`config.mk`:
```
export PLATFORM = asap7
export DESIGN_NAME = pll_phase_sequencer
export DESIGN_NICKNAME = d
export VERILOG_FILES = /design/src/rtl/pll_phase_sequencer.sv
export SDC_FILE = /design/constraint.sdc
export NUM_CORES = 1
export LEC_CHECK = 0
export BUFFER_PORTS_ARGS = -buffer_cell BUFx2_ASAP7_75t_R
export CAP_MARGIN = 20
export CORE_UTILIZATION = 50
export CORNER = BC
export DETAILED_ROUTE_END_ITERATION = 16
export GPL_TIMING_DRIVEN = 0
export PLACE_DENSITY = 0.7
export SLEW_MARGIN = 20
export SYNTH_ARGS = -nofsm -noshare
export SYNTH_HDL_FRONTEND = slang
export SYNTH_SLANG_ARGS = --single-unit
```
`constraint.sdc`:
```
# times in ps, capacitances in fF
create_clock -name clk -period 520 [get_ports clk]
set_input_delay 0 -clock clk [delete_from_list [all_inputs] [get_ports clk]]
set_output_delay 0 -clock clk [all_outputs]
set_load 10 [all_outputs]
```
`src/rtl/pll_phase_sequencer.sv`:
```
// PLL dynamic reconfiguration sequencer: applies a requested input clock source and
// six per-counter phase targets by driving clkswitch and the phase-step handshake.
module pll_phase_sequencer #(
    parameter int SCANDIV      = 2,
    parameter int CLKSW_CYCLES = 4,
    parameter int TIMEOUT      = 1023
) (
    input  logic        clk,
    input  logic        reset,
    input  logic        updatepll,
    input  logic        pll_clk_src,
    input  logic [47:0] pll_shifts,
    input  logic        phasedone,
    output logic [2:0]  phasecounterselect,
    output logic        phaseupdown,
    output logic        phasestep,
    output logic        scanclk,
    output logic        clkswitch,
    output logic        cur_src,
    output logic        busy,
    output logic        error
);

    localparam int TW = $clog2(TIMEOUT + 1);
    localparam logic [7:0]    DIV_MAX = 8'(SCANDIV - 1);
    localparam logic [7:0]    CSW_MAX = 8'(CLKSW_CYCLES - 1);
    localparam logic [TW-1:0] TMO_MAX = TW'(TIMEOUT);

    typedef enum logic [2:0] {IDLE, CLKSW, SCAN, SETUP, STEP, WAITLO, WAITHI} state_t;

    state_t        state_q;
    logic [7:0]    div_q;
    logic          scanclk_q;
    logic          pd_meta_q, pd_sync_q;
    logic          pending_q;
    logic          target_src_q;
    logic [47:0]   target_q;
    logic [7:0]    applied_q [6];
    logic [2:0]    idx_q;
    logic          updn_q;
    logic [7:0]    cnt_q;
    logic [1:0]    rises_q;
    logic [TW-1:0] tmo_q;
    logic [2:0]    sel_q;
    logic          phasestep_q, clkswitch_q, cur_src_q, busy_q, error_q;

    logic [7:0] delta [6];
    logic       found;
    logic [2:0] sel_d;
    logic [7:0] delta_d;

    wire scan_tick = (div_q == DIV_MAX);
    wire scan_rise = scan_tick & ~scanclk_q;
    wire scan_fall = scan_tick & scanclk_q;

    for (genvar gi = 0; gi < 6; gi++) begin : g_delta
        assign delta[gi] = target_q[gi*8 +: 8] - applied_q[gi];
    end

    // Lowest-numbered counter that still differs from its target wins.
    always_comb begin
        found   = 1'b0;
        sel_d   = 3'd0;
        delta_d = 8'd0;
        for (int k = 5; k >= 0; k--) begin
            if (delta[k] != 8'd0) begin
                found   = 1'b1;
                sel_d   = k[2:0];
                delta_d = delta[k];
            end
        end
    end

    always_ff @(posedge clk or posedge reset) begin
        if (reset) begin
            div_q     <= 8'd0;
            scanclk_q <= 1'b0;
            pd_meta_q <= 1'b0;
            pd_sync_q <= 1'b0;
        end else begin
            pd_meta_q <= phasedone;
            pd_sync_q <= pd_meta_q;
            if (scan_tick) begin
                div_q     <= 8'd0;
                scanclk_q <= ~scanclk_q;
            end else begin
                div_q <= div_q + 8'd1;
            end
        end
    end

    always_ff @(posedge clk or posedge reset) begin
        if (reset) begin
            state_q      <= IDLE;
            pending_q    <= 1'b0;
            target_src_q <= 1'b0;
            target_q     <= 48'd0;
            for (int k = 0; k < 6; k++) applied_q[k] <= 8'd0;
            idx_q        <= 3'd0;
            updn_q       <= 1'b0;
            cnt_q        <= 8'd0;
            rises_q      <= 2'd0;
            tmo_q        <= '0;
            sel_q        <= 3'd0;
            phasestep_q  <= 1'b0;
            clkswitch_q  <= 1'b0;
            cur_src_q    <= 1'b0;
            busy_q       <= 1'b0;
            error_q      <= 1'b0;
        end else begin
            if (updatepll && state_q != IDLE) pending_q <= 1'b1;
            case (state_q)
                IDLE: begin
                    if (updatepll || pending_q) begin
                        target_src_q <= pll_clk_src;
                        target_q     <= pll_shifts;
                        pending_q    <= 1'b0;
                        busy_q       <= 1'b1;
                        cnt_q        <= 8'd0;
                        if (pll_clk_src != cur_src_q) begin
                            clkswitch_q <= 1'b1;
                            state_q     <= CLKSW;
                        end else begin
                            state_q <= SCAN;
                        end
                    end
                end
                CLKSW: begin
                    if (cnt_q == CSW_MAX) begin
                        clkswitch_q <= 1'b0;
                        cur_src_q   <= target_src_q;
                        state_q     <= SCAN;
                    end else begin
                        cnt_q <= cnt_q + 8'd1;
                    end
                end
                SCAN: begin
                    if (found) begin
                        idx_q   <= sel_d;
                        sel_q   <= sel_d;
                        updn_q  <= ~delta_d[7];
                        state_q <= SETUP;
                    end else begin
                        busy_q  <= 1'b0;
                        state_q <= IDLE;
                    end
                end
                SETUP: begin
                    if (scan_fall) begin
                        phasestep_q <= 1'b1;
                        rises_q     <= 2'd0;
                        state_q     <= STEP;
                    end
                end
                STEP: begin
                    if (rises_q == 2'd2) begin
                        phasestep_q <= 1'b0;
                        tmo_q       <= '0;
                        state_q     <= WAITLO;
                    end else if (scan_rise) begin
                        rises_q <= rises_q + 2'd1;
                    end
                end
                WAITLO, WAITHI: begin
                    if ((state_q == WAITLO) && !pd_sync_q) begin
                        tmo_q   <= '0;
                        state_q <= WAITHI;
                    end else if ((state_q == WAITHI) && pd_sync_q) begin
                        applied_q[idx_q] <= updn_q ? applied_q[idx_q] + 8'd1
                                                   : applied_q[idx_q] - 8'd1;
                        state_q <= SCAN;
                    end else if (tmo_q == TMO_MAX) begin
                        error_q <= 1'b1;
                        busy_q  <= 1'b0;
                        state_q <= IDLE;
                    end else begin
                        tmo_q <= tmo_q + 1'b1;
                    end
                end
                default: begin
                    busy_q  <= 1'b0;
                    state_q <= IDLE;
                end
            endcase
        end
    end

    assign phasecounterselect = sel_q;
    assign phaseupdown        = updn_q;
    assign phasestep          = phasestep_q;
    assign scanclk            = scanclk_q;
    assign clkswitch          = clkswitch_q;
    assign cur_src            = cur_src_q;
    assign busy               = busy_q;
    assign error              = error_q;

endmodule

```
==> results of run 1 <==
## Yosys cell counts
cell type / instances
OA31x2: 1
OR4x2: 4
INVx1: 116
BUFx4f: 1
INVx2: 1
OAI22x1: 6
OA222x2: 2
AO221x1: 18
AO32x1: 2
OR3x4: 1
AND3x2: 1
OA211x2: 16
NOR2x1: 42
AOI211x1: 2
OAI21x1: 18
OA22x2: 1
OR4x1: 10
AOI221x1: 1
NOR3x1: 1
BUFx3: 1
AOI21x1: 14
AO31x2: 1
AND4x1: 15
BUFx2: 36
TIEHIx1: 1
OR3x2: 2
NAND2x1: 114
MAJx2: 6
AO211x2: 3
AND5x1: 2
AO21x1: 58
OA21x2: 107
DFFASRHQNx1: 141
XOR2x2: 24
OR2x2: 8
AND2x2: 21
OR3x1: 24
XNOR2x2: 27
FAx1: 8
AO22x1: 3
AOI22x1: 4
AND3x1: 20
## stage by stage
stage / worst slack (ps) / utilization, % / hold WS, ps / cells / power, W
floorplan: 118 / - / -9.97 / 1024 / 0.00172
global placement: 54.8 / 56.3 / 1.13 / 1202 / 0.00189
detailed placement: 53.0 / 56.7 / 1.39 / 1205 / 0.00190
CTS: 48.3 / 66.5 / -14.2 / 1485 / 0.00244
global route: 25.9 / 66.8 / 3.37 / 1497 / 0.00252
finish: 37.9 / 66.8 / 5.38 / 1497 / 0.00245
## worst max-delay path by stage
| stage | from | to | slack (ps) | cells past startpoint |
|---|---|---|---|---|
| 2_1_floorplan | phasecounterselect[2] | applied_q[11] | 118 | 14 |
| 3_3_place_gp | phasecounterselect[2] | applied_q[3] | 55 | 14 |
| 3_5_place_dp | phasecounterselect[2] | applied_q[3] | 53 | 14 |
| 4_1_cts | phasecounterselect[2] | applied_q[3] | 48 | 14 |
| 5_1_grt | phasecounterselect[2] | applied_q[3] | 26 | 14 |
| 6_report | phasecounterselect[2] | applied_q[3] | 38 | 14 |
## area by class of cell
cell class | instances | area, um2
Fill cell | 1364 | 81.7
Multi-Input combinational cell | 587 | 63.0
Sequential cell | 141 | 53.5
Timing Repair Buffer | 325 | 24.4
Tie cell | 141 | 6.17
Inverter | 117 | 5.16
Clock buffer | 18 | 3.44
Tap cell | 116 | 3.38
Buffer | 38 | 2.83
Clock inverter | 14 | 2.57
## metal layers
layer	up-vias	global-route usage (%)	wire, um
M1	3780	-	-
M4	59	2.49	221
M3	550	22.8	1430
M7	-	0	0
M6	0	0	0
M2	5501	24.3	1020
M5	0	2.02	57
## registers in the layout (all words and copies together) (netlist names), 2 cells and up
signal / flops
applied_q: 48
cnt_q: 8
div_q: 8
phasecounterselect: 3
rises_q: 2
state_q: 3
target_q: 48
tmo_q: 10
## power groups by stage
stage                     Sequential, W  Clock [W]  Combinational (W)
after floorplan                0.000641          0            0.00108
after global placement         0.000660          0            0.00123
after detailed placement       0.000655          0            0.00124
after CTS                      0.000649   0.000406            0.00138
after global routing           0.000658   0.000419            0.00145
final                          0.000649   0.000404            0.00139
## cell families (layout without fill, tap and decap cells)
| kind of cell | after synthesis | in the layout |
|---|---|---|
| buf+inv | 155 | 512 |
| other cells | 1 | 141 |
| compound gates | 257 | 257 |
| xor+xnor | 51 | 51 |
| flops | 141 | 141 |
| fa+ha+maj | 14 | 14 |
| simple gates | 265 | 265 |
## critical path, cell delays in order (launching register included)
cell,delay (ps)
DFFASRHQNx1,52
BUFx2,30
BUFx2,29
BUFx2,30
NAND2x1,8
OA211x2,27
AO21x1,16
OA21x2,19
FAx1,17
INVx1,13
FAx1,30
INVx1,15
FAx1,121
INVx1,31
OA21x2,23
==> out/qor.yml, run 1 <==
power:
  power_frac_seq_pct: 26.5
  combPwrFrac_pct: 56.9
  power_density_mw_per_mm2: 14900
  p_leak_nw: 88.2
  p_switching_w: 0.00103
  swShare_pct: 42.2
  clock_power_share_pct: 16.5
  p_int_w: 0.00141
  max-vdd-ir-drop_uv: 7730
critical_path:
  crit_required_ps: 568
  reg2reg_from: "phasecounterselect[2]"
  rrSetupSlack_ps: 38
  cp.arrival_ps: 530
  timing.rr.end: "applied_q[3]"
  endpoint_kind: "flip-flop"
  path_class: "reg -> reg"
  reg2regPathDepth: 14
  crit_fanout: 10
  worstSetupStartpointType: "flip-flop"
clock_network:
  cts_setup_buffers: 0
  clk-insertion-delay-late_ps: 65
  cts_buffers: 17
  holdBufCountCts: 248
  h-tree-depth: 4
  cts.path.max_buffers: 2
  clock_sinks: 141
  ctsRootBufferMaster: "BUFx4"
  cts.clk_slew.worst_paths_ps: 15
  tritoncts: "done"
  cts_resized: 0
die:
  core_um2: 246
  rows: 58
  ioPinCount: 63
  die_h_um: 17.8
  die_w_um: 17.8
  die-area_um2: 316
  initial_core_util_pct: 50.6
synth:
  synth_sequential_area_ratio_pct: 43.0
  synth_area_um2: 124
  synth-xor-area-share_pct: 6.57
  synth_comb_area_leader: "compound AO/OA/AOI/OAI gates"
  ys_ff_latch: 141
  synthDominantCellAreaShare_pct: 43.0
  synth_compound_area_share_pct: 22.9
  ys.warnings.count: 1
  yosysTopAreaCell: "DFFASRHQNx1"
  synth_cell_types: 42
  netlist_instances: 884
  synth_simple_gate_area_share_pct: 19.2
  synth.area.top_cells: "DFFASRHQNx1 43%, OA21x2 8.8%, NAND2x1 8.0%"
  avgSynthCellArea_um2: 0.141
  synthAdderAreaFrac_pct: 1.94
timing:
  fmax_mhz: 2070
  hold_violations: 0
  min_period_ps: 482
  finalMaxSlewViolations: 0
  slew_headroom_pct: 45.2
  worst_pin_slew_ps: 175
  fin_worst_skew_ps: 5.62
  rsz0062_at_grt: "no"
  fin_crit_sh_pct: 92.7
  setup_violations: 0
  setup_tns_ps: 0
placed_design:
  dpl_cell_area_um2: 139
  io_buffers: 62
  gp_congestion: 0.598
  hpwl_um: 1920
finish:
  antennaDiodeCount: 0
  final_common_cell: "BUFx2"
  final_area_um2: 164
  area_delta_synth_final_pct: 32.1
  fin_nets: 1429
  final_cell_mix: "359 x BUFx2, 141 x DFFASRHQNx1, 141 x TIEHIx1, 115 x INVx1, 114 x NAND2x1"
  layout-drive-gt1-share_pct: 45.0
detailed_routing:
  postRouteWirelength_um: 2730
  drc: 0
  wire_per_inst_um: 1.82
  drtIter0Drc: 231
  vias: 9890
  dr.pass1.iters: 4
  via_per_inst: 6.61
  ant_nets: 0
grt:
  globalRouteTotalUtil_pct: 10.6
  grt_pass1_wl_um: 4390
  grt_pass1_vias: 9254
  grt_max_degree: 50
  grt-ovfl-total: 0
worst_hold_path:
  min_path_type: "in -> reg"
  hp-start: "phasedone"
  whs_path_depth: 7
  hold_end: "pd_meta_q"
flow_run:
  drv_cap: 0
status:
  status: "complete, no violations"
No activity file was read; power rests on OpenSTA's default activity.
==> run 2, diff against run 1 <==
ABC_AREA = 1   (was default)
==> run 2 against run 1 <==
Compared with the run above: clock power up 5.7%; global-route usage up 0.14 points; power up 6.4%; maximum frequency up 12%; design area up 6.0%; sequential power down 7.7%; synthesized cell count up 17%; utilization down 1.3 points; sequential cell count unchanged.
==> out/qor.yml, run 2 <==
synth:
  synth_comb_area_leader: "simple AND/OR/NAND/NOR gates"
  ys_ff_latch: 141
  synthDominantCellAreaShare_pct: 39.5
  synth_simple_gate_area_share_pct: 24.5
  ys.warnings.count: 1
  synth-xor-area-share_pct: 5.72
  yosysTopAreaCell: "DFFASRHQNx1"
  yosys-top-cells-count: "167 x INVx1, 141 x DFFASRHQNx1, 129 x AO21x1"
  synth_cell_types: 43
  synth_async_sr_flop_share_pct: 100
  synth_area_um2: 135
  synth.area.top_cells: "DFFASRHQNx1 39%, AO21x1 8.3%, NOR2x1 7.1%"
  yosysMostFrequentCell: "INVx1"
  synthAdderAreaFrac_pct: 1.40
  avgSynthCellArea_um2: 0.131
  ys.flop_type: "DFFASRHQNx1"
  synth_sequential_area_ratio_pct: 39.5
  synth_compound_area_share_pct: 21.2
  netlist_instances: 1030
flow_run:
  drv_cap: 0
die:
  die_h_um: 18.5
  die_w_um: 18.5
  die-area_um2: 340
  ioPinCount: 63
  initial_core_util_pct: 50.9
  rows: 60
  core_um2: 266
timing:
  finalMaxSlewViolations: 0
  fin_worst_hold_slack_ps: 3.15
  slew_headroom_pct: 62.9
  fin_crit_sh_pct: 82.8
  setup_violations: 0
  fmax_mhz: 2320
  rsz0062_at_grt: "no"
  hold_violations: 0
  fin_worst_skew_ps: 5.17
  worst_slack_ps: 89.4
  worst_pin_slew_ps: 119
  setup_tns_ps: 0
  min_period_ps: 431
clock_network:
  h-tree-depth: 4
  tritoncts: "done"
  clk-insertion-delay-late_ps: 65
  cts_setup_buffers: 0
  cts.clk_slew.worst_paths_ps: 16
  cts_buffers: 17
  ctsRootBufferMaster: "BUFx4"
  cts.path.max_buffers: 2
  clock_sinks: 141
detailed_routing:
  ant_nets: 0
  wire_per_inst_um: 1.84
  drtIter0Drc: 235
  dr.pass1.iters: 4
  vias: 10527
  via_per_inst: 6.50
  postRouteWirelength_um: 2980
  drc: 0
critical_path:
  path_cells: "NAND2x2, INVx1, BUFx2, AO22x1, AO21x1, AO21x1, BUFx2, FAx1, INVx1, FAx1, INVx1, FAx1, INVx1, NAND2x1, AO21x1, XNOR2x2, AOI21x1"
  cpMostUsedCell: "INVx1"
  slowest_delay_ps: 68
  crit_fanout: 10
  cp.arrival_ps: 479
  startpoint: "phasecounterselect[2]"
  endpoint_kind: "flip-flop"
  reg2reg_from: "phasecounterselect[2]"
  crit_required_ps: 568
  path_class: "reg -> reg"
  worstSetupStartpointType: "flip-flop"
  critical-path-slowest-cell: "DFFASRHQNx1"
grt:
  globalRouteTotalUtil_pct: 10.7
  grt_pass1_wl_um: 4750
  grt_pass1_vias: 9886
  grt_max_degree: 38
  grt-ovfl-total: 0
placed_design:
  gp_congestion: 0.604
  io_buffers: 62
  place_ws_ps: 98.1
  hpwl_um: 2160
finish:
  layout-drive-gt1-share_pct: 32.8
  fin_nets: 1547
  antennaDiodeCount: 0
  final_cell_mix: "317 x BUFx2, 166 x INVx1, 141 x DFFASRHQNx1, 141 x TIEHIx1, 129 x AO21x1"
  area_delta_synth_final_pct: 28.8
  reg_top3: "applied_q: 48 flops, target_q: 48 flops, tmo_q: 10 flops"
  final_common_cell: "BUFx2"
power:
  power_density_mw_per_mm2: 14900
  p_leak_nw: 92.3
  max-vdd-ir-drop_uv: 6960
  finalPower_w: 0.00260
worst_hold_path:
  min_path_type: "in -> reg"
  hp-start: "phasedone"
status:
  status: "complete, no violations"
-- run 2: cell types whose count changed in the layout (fill, tap and decap cells not counted), sizes merged, moves of 17 or more --
cell,delta
AND3,+51
AO21,+74
AO221,-17
AOI21,+37
BUF,-38
INV,+55
NAND2,-17
NOR2,+72
OA21,-88
OAI21,+20
OR3,-25
-- run 2: layout make-up --
| class | count | area, um2 |
|---|---|---|
| clock inverter | 14 | 3.44 |
| clock buffer | 18 | 3.54 |
| tie | 141 | 6.17 |
| sequential | 141 | 53.5 |
| inverter | 176 | 7.99 |
| multi-input combinational | 684 | 71.6 |
| timing repair buffer | 297 | 22.4 |
| tap | 120 | 3.50 |
| fill | 1418 | 91.6 |
| buffer | 28 | 2.29 |
-- run 2: final timing paths --
check | end | slack, ps | cells past startpoint
hold reg to reg | pd_sync_q | 31 | 1
setup / recovery | applied_q[22] | 89 | 17
hold / removal | pd_meta_q | 3 | 7
max in group asynchronous | applied_q[7] | 445 | 9
min in group asynchronous | cnt_q[3] | 7 | 8
setup reg to reg | applied_q[22] | 89 | 17
-- run 2: repair_timing --
item | in CTS | in global routing
hold endpoints to repair | 151 | 0
gates resized for setup | 0 | 0
hold buffers | 232 | 0
endpoints found under the setup margin | 0 | 0
-- run 2: stage by stage --
step	cell area [um2]	instances	util, %
after global routing	174	1619	65.6
after floorplan	141	1170	-
after global placement	149	1352	56.2
after CTS	174	1619	65.6
final	174	1619	65.6
after detailed placement	150	1355	56.6
-- run 2: where the power goes --
part / switching [W] / internal, W
registers: 0.000123 / 0.000476
logic: 0.000884 / 0.000692
clock network: 0.000211 / 0.000216
-- run 2: worst max-delay path: cells and delay by family, from the launching register on --
family                   cells  cell delay, ps
adder cells (fa/ha/maj)      3              77
buffers and inverters        6             103
XOR/XNOR                     1              38
AO/OA/AOI/OAI                5              85
AND/OR/NAND/NOR              2              37
flip-flops                   1              68
-- run 2: logic make-up (layout without fill, tap and decap cells) --
group                    Yosys count  in the layout
AND/OR/NAND/NOR                  351            351
AO/OA/AOI/OAI                    275            275
buffers and inverters            204            533
flip-flops                       141            141
XOR/XNOR                          48             48
adder cells (fa/ha/maj)           10             10
other                              1            141
-- run 2: routing by layer --
metal,GRT usage [%],part of all wire [%],routed length [um],vias to the layer above
M1,-,-,-,4076
M2,24.7,37,1100,5820
M3,23.1,52,1550,554
M4,2.33,8.7,258,77
M5,2.09,2.4,72,0
M6,0,0,0,0
M7,0,0,0,-
==> run 3, diff against run 2 <==
ABC_AREA = 0   (was 1)
clock period = 430 ps   (was 520 ps; I/O delays follow)
==> run 3 against run 2 <==
Compared with the run above: sequential cell count did not move; clock power rose by 14%; via count fell by 6.1%; non-clock buffer count rose by 42; maximum frequency rose by 5.6%; critical path depth fell by 1; sequential power rose by 31%; setup slack got worse by 67 ps; power rose by 15%; final cell count fell by 7.3%.
==> out/qor.yml, run 3 (same netlist as run 1, synthesis figures left out) <==
clock_network:
  clk-insertion-delay-late_ps: 65
  cts.clk_slew.worst_paths_ps: 12
  cts_buffers: 17
  clock_sinks: 141
  cts.path.max_buffers: 2
  h-tree-depth: 4
  tritoncts: "done"
  ctsRootBufferMaster: "BUFx4"
finish:
  final_cells: 1501
  multi_input_comb_area_um2: 63.0
  area_delta_synth_final_pct: 32.5
  fin_nets: 1433
  reg_top3: "applied_q: 48 flops, target_q: 48 flops, tmo_q: 10 flops"
  antennaDiodeCount: 0
  nFillCells: 1355
  final_area_um2: 165
  layout-drive-gt1-share_pct: 45.2
  final_common_cell: "BUFx2"
  ff_latch_area_um2: 53.5
  final_cell_mix: "355 x BUFx2, 141 x DFFASRHQNx1, 141 x TIEHIx1, 115 x INVx1, 114 x NAND2x1"
critical_path:
  slowest_delay_ps: 42
  timing.rr.end: "applied_q[44]"
  path_cells: "BUFx2, BUFx2, OA211x2, AO21x1, OA21x2, BUFx2, FAx1, INVx1, FAx1, INVx1, FAx1, BUFx3, XNOR2x2, XOR2x2, NAND2x1, OA21x2"
  path_class: "reg -> reg"
  worstSetupStartpointType: "flip-flop"
  critical-path-top-delay-family: "buffers and inverters"
  reg2regPathDepth: 16
  crit_fanout: 10
  critical-path-slowest-cell: "DFFASRHQNx1"
  reg2reg_from: "phasecounterselect[1]"
  endpoint_kind: "flip-flop"
  cp.arrival_ps: 455
  crit_required_ps: 478
  critPathBufInv: 6
  rrSetupSlack_ps: 22
placed_design:
  hpwl_um: 1920
  io_buffers: 62
  gp_congestion: 0.598
  dpl_cell_area_um2: 139
  dp_cells: 1205
status:
  status: "complete, no violations"
die:
  ioPinCount: 63
  initial_core_util_pct: 50.6
  rows: 58
  die_w_um: 17.8
  core_um2: 246
  die-area_um2: 316
  die_h_um: 17.8
timing:
  worst_pin_slew_ps: 73.3
  fin_crit_sh_pct: 94.8
  hold_violations: 0
  finalMaxSlewViolations: 0
  fin_worst_skew_ps: 5.59
  rsz0062_at_grt: "no"
  min_period_ps: 408
  setup_violations: 0
  fmax_mhz: 2450
  slew_headroom_pct: 77.1
grt:
  grt_use_m2_pct: 24.3
  grt_use_m4_pct: 2.61
  grt_pass1_wl_um: 4400
  grt_max_degree: 50
  grt-ovfl-total: 0
  globalRouteTotalUtil_pct: 10.6
  grt.busiest_layer: "M2"
  grt_use_m3_pct: 22.9
  grt_pass1_vias: 9280
detailed_routing:
  via_per_inst: 6.59
  ant_nets: 0
  dr.pass1.iters: 4
  wire_per_inst_um: 1.82
  drc: 0
  vias: 9887
  postRouteWirelength_um: 2730
  drtIter0Drc: 258
worst_hold_path:
  whs_path_depth: 6
  hold_end: "target_q[24]"
  min_path_type: "in -> reg"
  hp-start: "pll_shifts[24]"
flow_run:
  drv_cap: 0
power:
  max-vdd-ir-drop_uv: 8030
  p_leak_nw: 88.6
  power_density_mw_per_mm2: 18200
run 3: cell count changes in the layout (fill, tap and decap cells not counted), sizes merged, moves of 42 or more:
cell	change
INV	-55
OA21	+88
AO21	-74
NOR2	-72
AND3	-51
BUF	+42
run 3: timing repair:
action | 4_1_cts | 5_1_grt
endpoints found under the setup margin | 8 | 9
hold buffers | 250 | 9
endpoints found under the hold margin | 126 | 5
setup buffers | 3 | 3
pin swaps | 1 | 2
resized for setup | 1 | 1
gates cloned | 0 | 0
run 3: metrics by stage:
step	utilization [%]	power, W	setup slack (ps)	hold slack [ps]	setup TNS [ps]
global route	67.0	0.00310	8.26	-0.359	0
detailed placement	56.7	0.00230	-37.0	1.39	-208
global placement	56.3	0.00229	-35.2	1.13	-195
CTS	66.6	0.00298	3.10	-13.9	0
finish	67.0	0.00300	22.2	0.917	0
floorplan	-	0.00209	27.8	-9.97	0
run 3: metal layers:
layer	wire, um	part of all wire [%]
M5	58	2.1
M3	1430	52
M7	0	0
M4	234	8.6
M6	0	0
M2	1010	37
run 3: worst register-to-register path: stages (launching register included):
cell and delay, ps:
DFFASRHQNx1 42, BUFx2 24, BUFx2 27, OA211x2 33, AO21x1 16, OA21x2 16
BUFx2 26, FAx1 23, INVx1 15, FAx1 28, INVx1 15, FAx1 26
BUFx3 20, XNOR2x2 26, XOR2x2 25, NAND2x1 13, OA21x2 17
run 3: final cells by class:
| type | count | area share, % |
|---|---|---|
| clock buffer | 18 | 2.09 |
| multi-input combinational | 587 | 38.2 |
| tap | 116 | 2.05 |
| sequential | 141 | 32.4 |
| buffer | 37 | 1.69 |
| timing repair buffer | 330 | 15.1 |
| inverter | 117 | 3.13 |
| tie | 141 | 3.74 |
| clock inverter | 14 | 1.56 |
run 3: where the power goes:
group / internal, W / total [W] / switching [W]
logic: 0.000884 / 0.00173 / 0.000845
clock network: 0.000250 / 0.000488 / 0.000239
registers: 0.000616 / 0.000785 / 0.000169
run 3: worst max-delay path by stage:
| stage | from | endpoint | slack [ps] | cells after the start |
|---|---|---|---|---|
| 2_1_floorplan | phasecounterselect[2] | applied_q[11] | 28 | 14 |
| 3_3_place_gp | phasecounterselect[2] | applied_q[3] | -35 | 14 |
| 3_5_place_dp | phasecounterselect[2] | applied_q[3] | -37 | 14 |
| 4_1_cts | phasecounterselect[2] | applied_q[38] | 3 | 17 |
| 5_1_grt | phasecounterselect[1] | applied_q[38] | 8 | 16 |
| 6_report | phasecounterselect[1] | applied_q[44] | 22 | 16 |
